## config.mk

```make
export PLATFORM = ihp-sg13g2
export DESIGN_NAME = instr_queue
export DESIGN_NICKNAME = d
export VERILOG_FILES = /design/src/rtl/instr_queue.sv
export SDC_FILE = /design/constraint.sdc
export NUM_CORES = 1
export LEC_CHECK = 0
export BUFFER_PORTS_ARGS = -buffer_cell sg13g2_buf_2
export CORE_AREA = 18 18 305 222
export DETAILED_ROUTE_END_ITERATION = 12
export DIE_AREA = 0 0 323 240
export PLACE_DENSITY = 0.84
export SETUP_SLACK_MARGIN = 0.3
export SLEW_MARGIN = 15
export SYNTH_ARGS = -nofsm -noshare
export SYNTH_HDL_FRONTEND = slang
export SYNTH_SLANG_ARGS = --single-unit
```

## constraint.sdc

```tcl
create_clock -name clock -period 1.5 [get_ports clock]
set_input_delay 0.075 -clock clock [delete_from_list [all_inputs] [get_ports clock]]
set_output_delay 0.075 -clock clock [all_outputs]
set_load 0.02 [all_outputs]
```

## src/rtl/instr_queue.sv

```systemverilog
// ---------------------------------------------------------------------------
// instr_queue
// First-word-fall-through queue of {PC, instruction} pairs that sits between
// the instruction fetch unit and decode. Entries leave strictly in arrival
// order. A pre-decode legality flag is computed for the head entry.
//
// Ports
//   clock        single clock, all state changes on its rising edge
//   reset        synchronous, active-high reset
//   in_valid     fetch side presents an instruction
//   in_ready     queue can accept an instruction this cycle
//   in_pc        PC of the presented instruction (64 bits)
//   in_instr     32-bit instruction word
//   flush        discard every queued entry (redirect)
//   out_valid    head entry is valid for decode
//   out_ready    decode consumes the head entry this cycle
//   out_pc       PC of the head entry (0 when empty)
//   out_instr    instruction of the head entry (NOP 0x00000013 when empty)
//   out_illegal  head entry fails the pre-decode legality check
//   count        number of occupied entries
// ---------------------------------------------------------------------------
module instr_queue #(
   parameter int DEPTH = 4
) (
   input  logic                       clock,
   input  logic                       reset,
   input  logic                       in_valid,
   output logic                       in_ready,
   input  logic [63:0]                in_pc,
   input  logic [31:0]                in_instr,
   input  logic                       flush,
   output logic                       out_valid,
   input  logic                       out_ready,
   output logic [63:0]                out_pc,
   output logic [31:0]                out_instr,
   output logic                       out_illegal,
   output logic [$clog2(DEPTH):0]     count
);

   localparam int PW = $clog2(DEPTH);
   localparam int CW = PW + 1;
   localparam logic [31:0] NOP_INSTR = 32'h0000_0013;

   // Entry storage is never reset: an entry is only ever read after it
   // has been written, and the outputs are muxed to constants when empty.
   // The head must be visible in the same cycle it becomes valid, so the
   // read is combinational (small LUT-RAM style array).
   logic [63:0] pc_mem    [DEPTH];
   logic [31:0] instr_mem [DEPTH];

   logic [PW-1:0] rd_ptr_reg, rd_ptr_next;
   logic [PW-1:0] wr_ptr_reg, wr_ptr_next;
   logic [CW-1:0] count_reg,  count_next;

   logic do_push;
   logic do_pop;
   logic [31:0] head_instr;

   // Readiness looks only at occupancy, never at out_ready: a full queue
   // refuses a push even if the head leaves in the same cycle.
   assign in_ready  = (count_reg < CW'(DEPTH)) && !reset;
   assign out_valid = (count_reg != '0);
   assign count     = count_reg;

   // Flush and reset both override any transfer in the same cycle.
   assign do_push = in_valid && in_ready && !flush;
   assign do_pop  = out_valid && out_ready && !flush && !reset;

   always_comb begin
      rd_ptr_next = rd_ptr_reg;
      wr_ptr_next = wr_ptr_reg;
      count_next  = count_reg;
      if (flush) begin
         rd_ptr_next = '0;
         wr_ptr_next = '0;
         count_next  = '0;
      end else begin
         // DEPTH is a power of two, so pointer wrap is natural overflow.
         if (do_push) begin
            wr_ptr_next = wr_ptr_reg + 1'b1;
         end
         if (do_pop) begin
            rd_ptr_next = rd_ptr_reg + 1'b1;
         end
         case ({do_push, do_pop})
            2'b10:   count_next = count_reg + 1'b1;
            2'b01:   count_next = count_reg - 1'b1;
            default: count_next = count_reg;
         endcase
      end
   end

   always_ff @(posedge clock) begin
      if (reset) begin
         rd_ptr_reg <= '0;
         wr_ptr_reg <= '0;
         count_reg  <= '0;
      end else begin
         rd_ptr_reg <= rd_ptr_next;
         wr_ptr_reg <= wr_ptr_next;
         count_reg  <= count_next;
      end
   end

   // One write-enable per entry so each slot maps to a simple enabled register.
   generate
      for (genvar gi = 0; gi < DEPTH; gi++) begin : g_entry
         always_ff @(posedge clock) begin
            if (do_push && (wr_ptr_reg == PW'(gi))) begin
               pc_mem[gi]    <= in_pc;
               instr_mem[gi] <= in_instr;
            end
         end
      end
   endgenerate

   assign head_instr = instr_mem[rd_ptr_reg];

   always_comb begin
      out_pc      = 64'd0;
      out_instr   = NOP_INSTR;
      out_illegal = 1'b0;
      if (out_valid) begin
         out_pc    = pc_mem[rd_ptr_reg];
         out_instr = head_instr;
         // Compressed encodings and the all-zero / all-one words are
         // rejected; all-ones has low bits 11, so it needs its own test.
         out_illegal = (head_instr[1:0] != 2'b11) ||
                       (head_instr == 32'h0000_0000) ||
                       (head_instr == 32'hFFFF_FFFF);
      end
   end

endmodule

```

## ihp-sg13g2_excerpts/config.mk

```make
# Some lines of ihp-sg13g2/config.mk
# The design's config.mk overrides what is set with ?=.
export DONT_USE_CELLS += \
sg13g2_lgcp_1 \
sg13g2_sighold \
sg13g2_slgcp_1 \
sg13g2_dfrbp_2
export CORE_MARGIN ?= 17.5
export PLACE_DENSITY ?= 0.65
export MIN_ROUTING_LAYER    ?= Metal2
export MAX_ROUTING_LAYER    ?= Metal5
```

## ihp-sg13g2_excerpts/tech.lef

```lef
# Some lines of ihp-sg13g2/lef/sg13g2_tech.lef
LAYER Metal2
  TYPE ROUTING ;
  DIRECTION VERTICAL ;
  PITCH 0.48 ;
  WIDTH 0.20 ;
END Metal2
LAYER Metal3
  TYPE ROUTING ;
  DIRECTION HORIZONTAL ;
  PITCH 0.42 ;
  WIDTH 0.20 ;
END Metal3
LAYER Metal4
  TYPE ROUTING ;
  DIRECTION VERTICAL ;
  PITCH 0.48 ;
  WIDTH 0.20 ;
END Metal4
LAYER Metal5
  TYPE ROUTING ;
  DIRECTION HORIZONTAL ;
  PITCH 0.42 ;
  WIDTH 0.20 ;
END Metal5
# Some lines of ihp-sg13g2/lef/sg13g2_stdcell.lef
SITE CoreSite
  CLASS CORE ;
  SIZE 0.48 BY 3.78 ;
END CoreSite
```

## ihp-sg13g2_excerpts/setRC.tcl

```tcl
# Some lines of ihp-sg13g2/setRC.tcl
# kohm/um and pF/um, for estimates until the routed wires are extracted.
set_layer_rc -layer Metal2 -resistance 2.53519E-03 -capacitance 1.69121E-04
set_layer_rc -layer Metal3 -resistance 1.54329E-03 -capacitance 1.82832E-04
set_layer_rc -layer Metal4 -resistance 6.31424E-04 -capacitance 1.66454E-04
set_layer_rc -layer Metal5 -resistance 6.84051E-04 -capacitance 8.57431E-05
set_wire_rc -signal -resistance 2.07259E-03 -capacitance 1.73072E-04
set_wire_rc -clock -resistance 2.48603E-03 -capacitance 1.44812E-04
```

## ihp-sg13g2_excerpts/cells.lib

```liberty
/* An excerpt, not the whole library; the values are those that the flow read. It holds, for a
   selection of cell families, the type with the most total area after synthesis (run 1). It also
   covers part of the worst setup path after synthesis (run 1). Delay tables are given for some arcs
   of that path, cut to the rows and columns near its slews and loads. Where several tables fit an
   arc's edges, the slowest sets its delay; tables that set no delay on this path are left out.
   Everything else is left out. */
/* ihp-sg13g2/lib/sg13g2_stdcell_typ_1p20V_25C.lib */
library (sg13g2_stdcell_typ_1p20V_25C) {
  delay_model : table_lookup;
  capacitive_load_unit (1,pf);
  leakage_power_unit : "1pW";
  time_unit : "1ns";
  voltage_unit : "1V";
  nom_temperature : 25;
  nom_voltage : 1.2;
  operating_conditions (sg13g2_stdcell_typ_1p20V_25C) {
    process : 1;
    temperature : 25;
    voltage : 1.2;
  }
  lu_table_template (TIMING_DELAY_7x7ds1) {
    variable_1 : input_net_transition;
    variable_2 : total_output_net_capacitance;
  }
  cell (sg13g2_and2_1) {
    area : 9.072;
    cell_leakage_power : 137.61;
    pin (X) {
      direction : "output";
      function : "(A*B)";
    }
    pin (A) {
      direction : "input";
      capacitance : 0.00254256;
    }
    pin (B) {
      direction : "input";
      capacitance : 0.00253612;
    }
  }
  cell (sg13g2_buf_16) {
    area : 45.36;
    cell_leakage_power : 1385.39;
    pin (X) {
      direction : "output";
      function : "A";
    }
    pin (A) {
      direction : "input";
      capacitance : 0.0170499;
    }
  }
  cell (sg13g2_buf_4) {
    area : 14.5152;
    pin (X) {
      direction : "output";
      function : "A";
      timing () {
        related_pin : "A";
        timing_sense : positive_unate;
        timing_type : combinational;
        cell_fall (TIMING_DELAY_7x7ds1) {
          index_1 ("0.0186, 0.0966");
          index_2 ("0.001, 0.0936");
          values ( \
            "0.0624446, 0.126646", \
            "0.0998451, 0.165055" \
          );
        }
      }
    }
    pin (A) {
      direction : "input";
      capacitance : 0.00370215;
    }
  }
  cell (sg13g2_dfrbpq_1) {
    area : 48.9888;
    cell_leakage_power : 510.516;
    pin (Q) {
      direction : "output";
      function : "IQ";
    }
    pin (CLK) {
      direction : "input";
      capacitance : 0.00276968;
    }
    pin (D) {
      direction : "input";
      capacitance : 0.00141962;
    }
    pin (RESET_B) {
      direction : "input";
      capacitance : 0.00508666;
    }
    ff (IQ,IQN) {
      clear : "RESET_B'";
      clocked_on : "CLK";
      next_state : "D";
    }
  }
  cell (sg13g2_mux2_1) {
    area : 18.144;
    cell_leakage_power : 246.339;
    pin (X) {
      direction : "output";
      function : "(!S*A0)+(S*A1)";
      timing () {
        related_pin : "S";
        timing_sense : negative_unate;
        timing_type : combinational;
        when : "(A0 * !A1)";
        cell_fall (TIMING_DELAY_7x7ds1) {
          index_1 ("0.0186, 0.0966, 0.174");
          index_2 ("0.001, 0.0234");
          values ( \
            "0.138607, 0.204684", \
            "0.171992, 0.237997", \
            "0.193266, 0.259153" \
          );
        }
      }
    }
    pin (A0) {
      direction : "input";
      capacitance : 0.00278055;
    }
    pin (A1) {
      direction : "input";
      capacitance : 0.00288461;
    }
    pin (S) {
      direction : "input";
      capacitance : 0.00505031;
    }
  }
  cell (sg13g2_nand2b_2) {
    area : 14.5152;
    pin (Y) {
      direction : "output";
      function : "!(!A_N*B)";
      timing () {
        related_pin : "B";
        timing_sense : negative_unate;
        timing_type : combinational;
        cell_fall (TIMING_DELAY_7x7ds1) {
          index_1 ("0.0186, 0.0966");
          index_2 ("0.001, 0.0468, 0.078");
          values ( \
            "0.0274965, 0.129096, 0.195818", \
            "0.0485484, 0.170376, 0.237851" \
          );
        }
      }
    }
    pin (A_N) {
      direction : "input";
      capacitance : 0.00219968;
    }
    pin (B) {
      direction : "input";
      capacitance : 0.00561566;
    }
  }
  cell (sg13g2_nor3_2) {
    area : 16.3296;
    pin (Y) {
      direction : "output";
      function : "!(A+B+C)";
      timing () {
        related_pin : "C";
        timing_sense : negative_unate;
        timing_type : combinational;
        cell_rise (TIMING_DELAY_7x7ds1) {
          index_1 ("0.0186, 0.0966");
          index_2 ("0.001, 0.0468");
          values ( \
            "0.0462979, 0.253526", \
            "0.0695274, 0.282839" \
          );
        }
      }
    }
    pin (A) {
      direction : "input";
      capacitance : 0.00575969;
    }
    pin (B) {
      direction : "input";
      capacitance : 0.0057518;
    }
    pin (C) {
      direction : "input";
      capacitance : 0.00557185;
    }
  }
}
```

-- Cells and area after synthesis (run 1), for the excerpt's cell types
- instances and area (library cell ; count ; area (sq um)):
    dfrbpq_1 ; 393 ; 19252.6
    mux2_1 ; 385 ; 6985.4
    and2_1 ; 93 ; 843.7
    buf_16 ; 18 ; 816.5
    buf_4 ; 21 ; 304.8
    nor3_2 ; 2 ; 32.7
    nand2b_2 ; 1 ; 14.5
    other types (24) ; 194 ; 4819.0
    total ; 1107 ; 33069.2

-- Worst setup path after synthesis (run 1), arc by arc
Ideal clock, no wire load.
- kind: flip-flop to flip-flop
- clock arrival at the launching flip-flop: 0.0000 ns
- arcs (library cell ; pins ; edges ; input slew (ns) ; fanout ; load capacitance (pF) ; arc delay (ns)):
    dfrbpq_1 ; CLK->Q ; rise->fall ; 0.0000 ; 2 ; 0.0236 ; 0.2004
    buf_4 ; A->X ; fall->fall ; 0.0791 ; 6 ; 0.0230 ; 0.1069
    nor2b_2 ; A->Y ; fall->rise ; 0.0342 ; 1 ; 0.0039 ; 0.0435
    buf_4 ; A->X ; rise->rise ; 0.0370 ; 6 ; 0.0252 ; 0.1006
    nand2b_2 ; B->Y ; rise->fall ; 0.0428 ; 3 ; 0.0163 ; 0.0701
    nor3_2 ; C->Y ; fall->rise ; 0.0640 ; 1 ; 0.0087 ; 0.0953
    buf_8 ; A->X ; rise->rise ; 0.0966 ; 6 ; 0.0609 ; 0.1175
    buf_16 ; A->X ; rise->rise ; 0.0462 ; 10 ; 0.0999 ; 0.0890
    buf_16 ; A->X ; rise->rise ; 0.0396 ; 10 ; 0.0510 ; 0.0760
    mux2_1 ; S->X ; rise->fall ; 0.0275 ; 1 ; 0.0014 ; 0.1437
- arrival: 1.0429 ns
- required time: 1.3784 ns
- path slack: 0.3354 ns

==> metrics.yaml, run 1 <==
critPathKind: "reg -> out"
layout_common_cells: "393 x tiehi, 389 x dfrbpq_1, 385 x mux2_1"
rr_endpoint: "pc_mem[3][16]"
worst_setup_path_start_kind: "flop"
first_iter_violations: 703
synth_area_sq_um: 33100
overflow: 0
hp-class: "in -> reg"
period_minus_slack_ns: 1.78
status: "finished, violations left"
finalClockSkew_ns: 0.0102
worstRegToRegCells: 9
clk_latency_ns: 0.28
finalHoldViolCount: 0
netlist_top_cells_area: "dfrbpq_1 58%, mux2_1 21%, mux4_1 11%, and2_1 2.6%, buf_16 2.5%"
via_per_inst: 5.92
netlist_instances: 1107
dp_slack_ns: 0.0257
seq_area_frac_synth_pct: 58.2
clk_path_buf_depth: 3
wl_per_cell_microns: 35.1
dp_hpwl_microns: 43800
synth_area_leader_cell: "dfrbpq_1"
drv_slew: 0
final_net_count: 2066
ir_worst_vdd_mv: 4.92
worstPathArrival_ns: 1.70
postSynthAreaPerCell_sq_um: 29.9
setup_viol: 21
cp_slowest_stage_delay_ns: 0.28
mostFrequentLayoutCell: "tiehi"
dr_wl_metal4_microns: 1500
path_max_fanout: 5
ioPinCount: 203
grt_max_degree: 9
drc_errors: 0
gp_congestion: 0.515
grt_pass1_vias: 12500
core_area_sq_um: 57400
tritoncts: "built"
drt-total-wl_microns: 69100
grt_first_pass_wirelength_microns: 95800
worst_slew_pin_slew_ns: 0.271
ant_nets: 0
start_util_pct: 57.6
regArea_sq_um: 19300
area_delta_synth_final_pct: 38.8
setup_slack_ns: -0.278
required_ns: 1.42
worst_setup_path_end_kind: "output port"
multi_input_area_sq_um: 12100
p_per_area_nw_per_um2: 628
whs_ns: 0.0465
cts_htree_levels: 3
synth-seq-cells: 393
dp.cells: 1756
max_freq_mhz: 562
die_y_microns: 240
n_antenna_cell: 0
cpMostUsedCell: "buf_2"
num_vias: 11700
slew-limit-headroom_pct: 89.2
largest_reg_flops: 256
cts_sinks: 393
yosys_warnings: 1
crit_path_top_delay_cell: "nand4_1"
synth_cell_type_count: 31
fin_cells: 1971
num_tap_cells: 0
root_buffer: "buf_16"
violations: "setup timing"
drive_above_1_share_pct: 23.1
io_buffers: 202
drt_pass1_iterations: 5
die_w_microns: 323
drv_fanout: 0
dr_wl_metal3_microns: 27900
grt_setup_unrepaired: "yes"
path_buf_inv: 3
cp.depth: 8
path_clk_slew_ns: 0.02
endpoint: "out_illegal"
rrSetupSlack_ns: 0.25
num_rows: 53
r2r-start: "count[2]"
leakagePower_nw: 1250
grt_use_total_pct: 10.5
maxCapViolations: 0
numCtsBuffers: 59
antenna_found_initial: 0
fill_cells: 1737
dieArea_sq_um: 77500
synth_top_area_share_pct: 58.2
wl_metal2_microns: 39700
finalCritPeriodShare_pct: 119
crit_family: "simple AND/OR/NAND/NOR gates"
fin_tns_setup_ns: -1.45
cp_cell_sequence: "buf_8, mux4_1, nand4_1, nor4_2, buf_2, a21oi_2, nor2_2, buf_2"
## metal layers
metal,up-vias,part of all wire (%),GRT usage [%]
Metal5,-,0,0
Metal4,0,2.2,0.175
Metal3,218,40,16.3
Metal2,5627,57,26.6
Metal1,5823,-,-
## through the flow
step	power, W	cell area, sq um	utilization, %
floorplan	0.0179	35900	-
global placement	0.0185	37400	65.1
detailed placement	0.0186	37400	65.1
CTS	0.0284	43600	76.0
global route	0.0295	45900	80.0
finish	0.0288	45900	80.0
## Yosys cell counts (all sizes together)
master,n
xor2,3
buf,82
nor2b,3
nand3,1
tiehi,1
nand2b,2
nand4,8
nor2,12
nand2,8
inv,2
nor4,2
o21ai,1
and2,93
a21oi,3
mux4,96
a22oi,2
dfrbpq,393
nor3,2
a21o,1
mux2,385
or2,4
xnor2,3
## cell type report
| cell class | count | share of cell area, % |
|---|---|---|
| timing repair buffer | 487 | 18.8 |
| clock buffer | 66 | 6.52 |
| tie | 393 | 6.21 |
| clock inverter | 1 | 0.0119 |
| inverter | 2 | 0.0356 |
| sequential | 393 | 42.0 |
| multi-input combinational | 629 | 26.5 |
## worst register-to-register path: stages, from the launching register on
cell and delay, ns:
dfrbpq_2 0.19, buf_2 0.08, nor2b_2 0.07, buf_2 0.10, nand4_1 0.12, buf_4 0.14, buf_8 0.08, buf_16 0.09
buf_16 0.10, mux2_1 0.16
## power by group
group	switching, W	internal (W)
Combinational	0.00105	0.00179
Sequential	0.000533	0.0159
Clock	0.00316	0.00639
## what timing repair did
action,4_1_cts,5_1_grt
pin swaps,6,34
setup buffers,30,25
endpoints found under the hold margin,340,2
hold buffers,91,2
endpoints found under the setup margin,424,297
resized for setup,177,185
## worst min path at each step
stage                 start          endpoint  slack (ns)  depth (start not counted)
6_report          in_pc[48]     pc_mem[0][48]        0.05                          2
2_1_floorplan     in_pc[23]     pc_mem[0][23]        0.20                          1
3_3_place_gp      in_pc[62]     pc_mem[3][62]        0.29                          2
5_1_grt        in_instr[28]  instr_mem[0][28]      0.0001                          2
3_5_place_dp      in_pc[55]     pc_mem[2][55]        0.29                          2
4_1_cts           in_pc[42]     pc_mem[3][42]      0.0006                          2
## kinds of logic (layout without fill, tap and decap cells)
family / Yosys count / count (layout) / share of synthesized area [%]
simple gates: 135 / 135 / 3.76
buf+inv: 84 / 556 / 5.33
flops: 393 / 393 / 58.2
other cells: 1 / 393 / 0.0219
mux: 481 / 481 / 32.2
compound gates: 7 / 7 / 0.214
xor+xnor: 6 / 6 / 0.263
Note: power is estimated with default switching activity, not from simulation.
==> inputs of run 2 (changes only) <==
--- a/config.mk
+++ b/config.mk
@@ -9,7 +9,7 @@
 export CORE_AREA = 18 18 305 222
 export DETAILED_ROUTE_END_ITERATION = 12
 export DIE_AREA = 0 0 323 240
-export PLACE_DENSITY = 0.84
+export PLACE_DENSITY = 0.81
 export SETUP_SLACK_MARGIN = 0.3
 export SLEW_MARGIN = 15
 export SYNTH_ARGS = -nofsm -noshare
==> metrics.yaml, run 2 (synthesis results as in run 1) <==
post_dp_cell_area_sq_um: 37400  # about the same
largest_reg_flops: 256  # unchanged
worstPathArrival_ns: 1.71  # was 1.70 ns
whs_ns: 0.0502  # was 0.0465 ns
dieArea_sq_um: 77500  # unchanged
mostFrequentLayoutCell: "tiehi"  # unchanged
cpMostUsedCell: "buf_8"  # was buf_2
grt_pass1_vias: 12500  # about the same
core_area_sq_um: 57400  # unchanged
dp_hpwl_microns: 44100  # was 43800 microns
leakagePower_nw: 1280  # was 1250 nW
finish.instance_area_sq_um: 44500  # was 45900 sq um
status: "finished, violations left"  # unchanged
wl_per_cell_microns: 31.5  # was 35.1 microns
antenna_found_initial: 0  # unchanged
worstRegToRegCells: 7  # was 9
num_rows: 53  # unchanged
drt-total-wl_microns: 62100  # was 69100 microns
dr_wl_metal4_microns: 924  # was 1500 microns
area_delta_synth_final_pct: 34.5  # was 38.8%
grt_first_pass_wirelength_microns: 91700  # was 95800 microns
worst_slew_pin_slew_ns: 0.199  # was 0.271 ns
grt_setup_unrepaired: "yes"  # unchanged
setup_viol: 1  # was 21
final_net_count: 2067  # was 2066
grt_max_degree: 9  # unchanged
die_y_microns: 240  # unchanged
ir_worst_vdd_mv: 9.89  # was 4.92 mV
required_ns: 1.42  # about the same
dp_slack_ns: -0.142  # was 0.0257 ns
first_iter_violations: 522  # was 703
rr_endpoint: "pc_mem[0][7]"  # was pc_mem[3][16]
ioPinCount: 203  # unchanged
rrSetupSlack_ns: 0.33  # was 0.25 ns
num_tap_cells: 0  # unchanged
n_antenna_cell: 0  # unchanged
layout_common_cells: "393 x tiehi, 390 x dfrbpq_1, 385 x mux2_1"  # was 393 x tiehi, 389 x dfrbpq_1, 385 x mux2_1
whs_endpoint: "instr_mem[2][17]"  # was pc_mem[0][48]
start_util_pct: 57.6  # unchanged
num_vias: 11100  # was 11.7k
multi_input_area_sq_um: 12100  # about the same
drv_fanout: 0  # unchanged
finalCritPeriodShare_pct: 119  # about the same
hp-class: "in -> reg"  # unchanged
io_buffers: 202  # unchanged
via_per_inst: 5.64  # was 5.92
period_minus_slack_ns: 1.78  # about the same
die_w_microns: 323  # unchanged
regArea_sq_um: 19300  # about the same
r2r-start: "count[2]"  # unchanged
maxCapViolations: 0  # unchanged
worst_setup_path_start_kind: "flop"  # unchanged
root_buffer: "buf_16"  # unchanged
drv_slew: 0  # unchanged
critPathKind: "reg -> out"  # unchanged
holdPathStages: 2  # unchanged
cp_slowest_stage_delay_ns: 0.24  # was 0.28 ns
finalHoldViolCount: 0  # unchanged
crit_path_top_delay_cell: "dfrbpq_2"  # was nand4_1
top_layer: "Metal4"  # unchanged
clk_path_buf_depth: 3  # unchanged
slew-limit-headroom_pct: 92.1  # was 89.2%
p_per_area_nw_per_um2: 642  # was 628 nW/um^2
fill_cells: 1925  # was 1737
path_clk_slew_ns: 0.02  # about the same
cp_cell_sequence: "buf_16, buf_2, buf_8, mux4_1, nand4_1, nor4_2, a21oi_2, nor2_2, buf_8"  # was buf_8, mux4_1, nand4_1, nor4_2, buf_2, a21oi_2, nor2_2, buf_2
holdCritStartpoint: "in_instr[17]"  # was in_pc[48]
ant_nets: 0  # unchanged
fin_cells: 1972  # was 1971
dp.cells: 1766  # was 1756
path_max_fanout: 8  # was 5
setup_slack_ns: -0.283  # was -0.278 ns
drc_errors: 0  # unchanged
dr_wl_metal3_microns: 26600  # was 27900 microns
tritoncts: "built"  # unchanged
drive_above_1_share_pct: 21.8  # was 23.1%
numCtsBuffers: 59  # unchanged
gp_congestion: 0.505  # was 0.515
clk_latency_ns: 0.28  # about the same
cts_htree_levels: 3  # unchanged
violations: "setup timing"  # unchanged
drt_pass1_iterations: 4  # was 5
cts_sinks: 393  # unchanged
max_freq_mhz: 561  # was 562 MHz
grt_use_total_pct: 9.99  # was 10.5%
utilization_pct: 77.5  # was 80.0%
wl_metal2_microns: 34600  # was 39700 microns
worst_setup_path_end_kind: "output port"  # unchanged
overflow: 0  # unchanged
finalClockSkew_ns: 0.00472  # was 0.0102 ns
[run 2: worst max-delay path, delay by kind of cell, from the launching register on]
family / cells / cell delay, ns
simple gates: 3 / 0.49
buf+inv: 4 / 0.38
flops: 1 / 0.24
compound gates: 1 / 0.11
mux: 1 / 0.21
[run 2: how the worst max path moves through the flow]
stage	startpoint	endpoint	slack (ns)	depth (start not counted)
final	flop	out_illegal	-0.28	9
after global routing	flop	out_illegal	-0.45	9
after CTS	flop	out_illegal	-0.22	8
after detailed placement	flop	out_illegal	-0.14	9
after global placement	flop	out_illegal	-0.04	8
after floorplan	count[2]	pc_mem[0][23]	0.34	9
[run 2: layout make-up]
| class | count | share of cell area, % |
|---|---|---|
| clock inverter | 1 | 0.0122 |
| inverter | 2 | 0.0367 |
| multi-input combinational | 629 | 27.2 |
| clock buffer | 66 | 6.73 |
| tie | 393 | 6.41 |
| timing repair buffer | 488 | 16.3 |
| sequential | 393 | 43.3 |
[run 2: layer usage]
metal	track usage (%)	vias up
Metal2	24.1	5185
Metal4	0	0
Metal1	-	5835
Metal3	16.5	108
Metal5	0	-
[run 2: through the flow]
stage          setup TNS [ns]  power [W]
2_1_floorplan               0     0.0179
3_3_place_gp          -0.0369     0.0185
3_5_place_dp           -0.301     0.0186
4_1_cts                 -1.01     0.0284
5_1_grt                 -1.48     0.0292
6_report               -0.283     0.0285
[run 2: power breakdown]
part	total, W	internal, W	switching (W)
Clock	0.00950	0.00639	0.00311
Sequential	0.0164	0.0159	0.000484
Combinational	0.00268	0.00170	0.000986
Total	0.0285	0.0240	0.00458
[run 2: timing repair]
item / 4_1_cts / 5_1_grt
setup endpoints to repair: 423 / 322
hold buffers: 95 / 0
pin swaps: 9 / 10
setup buffers: 27 / 17
gates resized for setup: 154 / 109
endpoints found under the hold margin: 354 / 0
==> inputs of run 3 (changes only) <==
==> config.mk (replaced) <==
export PLATFORM = ihp-sg13g2
export DESIGN_NAME = instr_queue
export DESIGN_NICKNAME = d
export VERILOG_FILES = /design/src/rtl/instr_queue.sv
export SDC_FILE = /design/constraint.sdc
export NUM_CORES = 1
export LEC_CHECK = 0
export ABC_AREA = 1
export BUFFER_PORTS_ARGS = -buffer_cell sg13g2_buf_2
export CORE_AREA = 18 18 315 229
export DETAILED_ROUTE_END_ITERATION = 12
export DIE_AREA = 0 0 333 247
export PLACE_DENSITY = 0.82
export SETUP_SLACK_MARGIN = 0.3
export SLEW_MARGIN = 15
export SYNTH_ARGS = -nofsm -noshare
export SYNTH_HDL_FRONTEND = slang
export SYNTH_SLANG_ARGS = --single-unit
export TNS_END_PERCENT = 100
==> metrics.yaml, run 3 <==
setup_viol: 3  # was 1
finalClockSkew_ns: 0.00667  # was 0.00472 ns
grt_pass1_vias: 17800  # was 12.5k
fin_tns_setup_ns: -0.500  # was -0.283 ns
drt_pass1_iterations: 5  # was 4
synth-xor-area-share_pct: 0  # was 0.263%
root_buffer: "buf_16"  # unchanged
num_rows: 55  # was 53
synth_compound_area_share_pct: 15.0  # was 0.214%
grt_setup_unrepaired: "yes"  # unchanged
clk_latency_ns: 0.29  # was 0.28 ns
finalHoldViolCount: 0  # unchanged
ant_nets: 0  # unchanged
critPathKind: "reg -> out"  # unchanged
finalCritPeriodShare_pct: 115  # was 119%
dp_hpwl_microns: 55300  # was 44100 microns
worstPathArrival_ns: 1.65  # was 1.71 ns
synth_top_area_share_pct: 53.3  # was 58.2%
grt_first_pass_wirelength_microns: 120000  # was 91700 microns
drt-total-wl_microns: 81300  # was 62100 microns
die_y_microns: 247  # was 240 microns
cts_htree_levels: 3  # unchanged
synth_area_sq_um: 36100  # was 33100 sq um
muxShareOfSynthArea_pct: 0  # was 32.2%
netlist_top_cells_area: "dfrbpq_1 53%, o21ai_1 11%, nand2_1 11%, buf_16 4.8%, a21oi_1 3.4%"  # was dfrbpq_1 58%, mux2_1 21%, mux4_1 11%, and2_1 2.6%, buf_16 2.5%
synth_area_leader_cell: "dfrbpq_1"  # unchanged
io_buffers: 202  # unchanged
grt_max_degree: 9  # unchanged
final_net_count: 3201  # was 2067
tritoncts: "built"  # unchanged
drc_errors: 0  # unchanged
hp-class: "in -> reg"  # unchanged
synth_cell_type_count: 23  # was 31
layout_common_cells: "494 x nand2_1, 455 x o21ai_1, 393 x tiehi"  # was 393 x tiehi, 390 x dfrbpq_1, 385 x mux2_1
multi_input_area_sq_um: 13400  # was 12100 sq um
path_max_fanout: 8  # unchanged
seq_area_frac_synth_pct: 53.3  # was 58.2%
utilization_pct: 77.1  # was 77.5%
numCtsBuffers: 59  # unchanged
synth_comb_area_leader: "simple AND/OR/NAND/NOR gates"  # was multiplexers
leakagePower_nw: 1320  # was 1280 nW
num_vias: 18000  # was 11.1k
synthSimpleGateAreaFrac_pct: 19.9  # was 3.76%
ioPinCount: 203  # unchanged
yosysMostFrequentCell: "nand2_1"  # was dfrbpq_1
violations: "setup timing"  # unchanged
area_delta_synth_final_pct: 31.7  # was 34.5%
cts_sinks: 393  # unchanged
gp_congestion: 0.539  # was 0.505
overflow: 0  # unchanged
status: "finished, violations left"  # unchanged
core_area_sq_um: 61700  # was 57400 sq um
slew-limit-headroom_pct: 90.6  # was 92.1%
wl_per_cell_microns: 26.2  # was 31.5 microns
drv_fanout: 0  # unchanged
worst_setup_path_start_kind: "flop"  # unchanged
start_util_pct: 58.6  # was 57.6%
path_clk_slew_ns: 0.02  # about the same
n_antenna_cell: 0  # unchanged
via_per_inst: 5.79  # was 5.64
total_power_w: 0.0267  # was 0.0285 W
synth-seq-cells: 393  # unchanged
ir_worst_vdd_mv: 18.7  # was 9.89 mV
first_iter_violations: 1303  # was 522
drv_slew: 0  # unchanged
ys_top_cells_by_count: "530 x nand2_1, 455 x o21ai_1, 393 x dfrbpq_1"  # was 393 x dfrbpq_1, 385 x mux2_1, 96 x mux4_1
p_per_area_nw_per_um2: 562  # was 642 nW/um^2
worst_setup_path_end_kind: "output port"  # unchanged
grt_use_total_pct: 12.0  # was 9.99%
period_minus_slack_ns: 1.72  # was 1.78 ns
netlist_instances: 2252  # was 1107
dieArea_sq_um: 82300  # was 77500 sq um
largest_reg_flops: 256  # unchanged
mostFrequentLayoutCell: "nand2_1"  # was tiehi
ys.flop_type: "dfrbpq_1"  # unchanged
fill_cells: 2294  # was 1925
postSynthAreaPerCell_sq_um: 16.0  # was 29.9 sq um
setup_slack_ns: -0.221  # was -0.283 ns
clk_path_buf_depth: 3  # unchanged
required_ns: 1.42  # about the same
max_freq_mhz: 581  # was 561 MHz
antenna_found_initial: 0  # unchanged
num_tap_cells: 0  # unchanged
worst_slew_pin_slew_ns: 0.236  # was 0.199 ns
die_w_microns: 333  # was 323 microns
drive_above_1_share_pct: 21.1  # was 21.8%
maxCapViolations: 0  # unchanged
yosys_warnings: 1  # unchanged
regArea_sq_um: 19300  # about the same
run 3: cell types whose count changed in the layout (fill, tap and decap cells not counted), moves of 68 or more:
cell,delta
nand2b_1,+128
buf_1,+72
inv_1,+175
nand2_1,+488
dlygate4sd3_1,-79
a21oi_2,+68
o21ai_1,+454
and2_1,-75
mux2_1,-385
nand3_1,+79
mux4_1,-96
run 3: critical path: stages (launching register included):
cell	delay, ns
dfrbpq_2	0.20
buf_16	0.10
buf_16	0.09
buf_8	0.08
nor2b_1	0.10
nor2_1	0.10
nor2_1	0.13
nand2_2	0.08
nor2_2	0.07
nand2_2	0.06
nor2_2	0.06
nand2_2	0.09
a21oi_2	0.10
buf_8	0.10
run 3: metal layers:
metal / wire length (microns) / track usage (%)
Metal5: 112 / 0
Metal4: 4890 / 0.608
Metal3: 33900 / 18.6
Metal2: 42400 / 30.2
run 3: final cells by class:
type	count	area share, %
Inverter	182	2.16
Clock buffer	66	6.29
Timing Repair Buffer	561	17.0
Sequential cell	393	40.5
Multi-Input combinational cell	1510	28.1
Clock inverter	1	0.0114
Tie cell	393	6.00
run 3: kinds of logic after synthesis:
logic type             count (synthesis)
other                                  1
and+or+nand+nor                      916
DFF                                  393
AOI/OAI and AO/OA                    594
buffers and inverters                348
run 3: worst paths after layout:
| check | slack [ns] | end | start | cells past startpoint |
|---|---|---|---|---|
| hold reg to reg | 0.29 | pc_mem[0][57] | pc_mem[0][57] | 2 |
| setup reg to reg | 0.11 | pc_mem[1][11] | count[2] | 10 |
| hold / removal | 0.04 | pc_mem[3][33] | in_pc[33] | 3 |
| setup / recovery | -0.22 | out_illegal | flop | 13 |
run 3: power by group:
| part | internal [W] | switching [W] |
|---|---|---|
| Sequential | 0.0152 | 0.000275 |
| Clock | 0.00639 | 0.00318 |
| Combinational | 0.000764 | 0.000977 |
run 3: per-stage QoR:
stage | hold slack (ns) | std cells | instance area (sq um) | setup slack, ns
after detailed placement | 0.278 | 2987 | 40300 | -0.0474
after global routing | -0.00696 | 3106 | 47600 | -0.355
final | 0.0386 | 3106 | 47600 | -0.221
after floorplan | 0.205 | 2644 | 39000 | 0.370
after CTS | 0.000125 | 3095 | 46100 | -0.158
after global placement | 0.275 | 2987 | 40300 | 0.0267
run 3: timing repair:
action                                  in CTS  in global routing
gates resized for setup                    337                212
gates cloned                                 0                  0
endpoints found under the hold margin       42                  0
pin swaps                                   77                 87
setup buffers                               25                 11
endpoints found under the setup margin     444                480
hold buffers                                16                  0
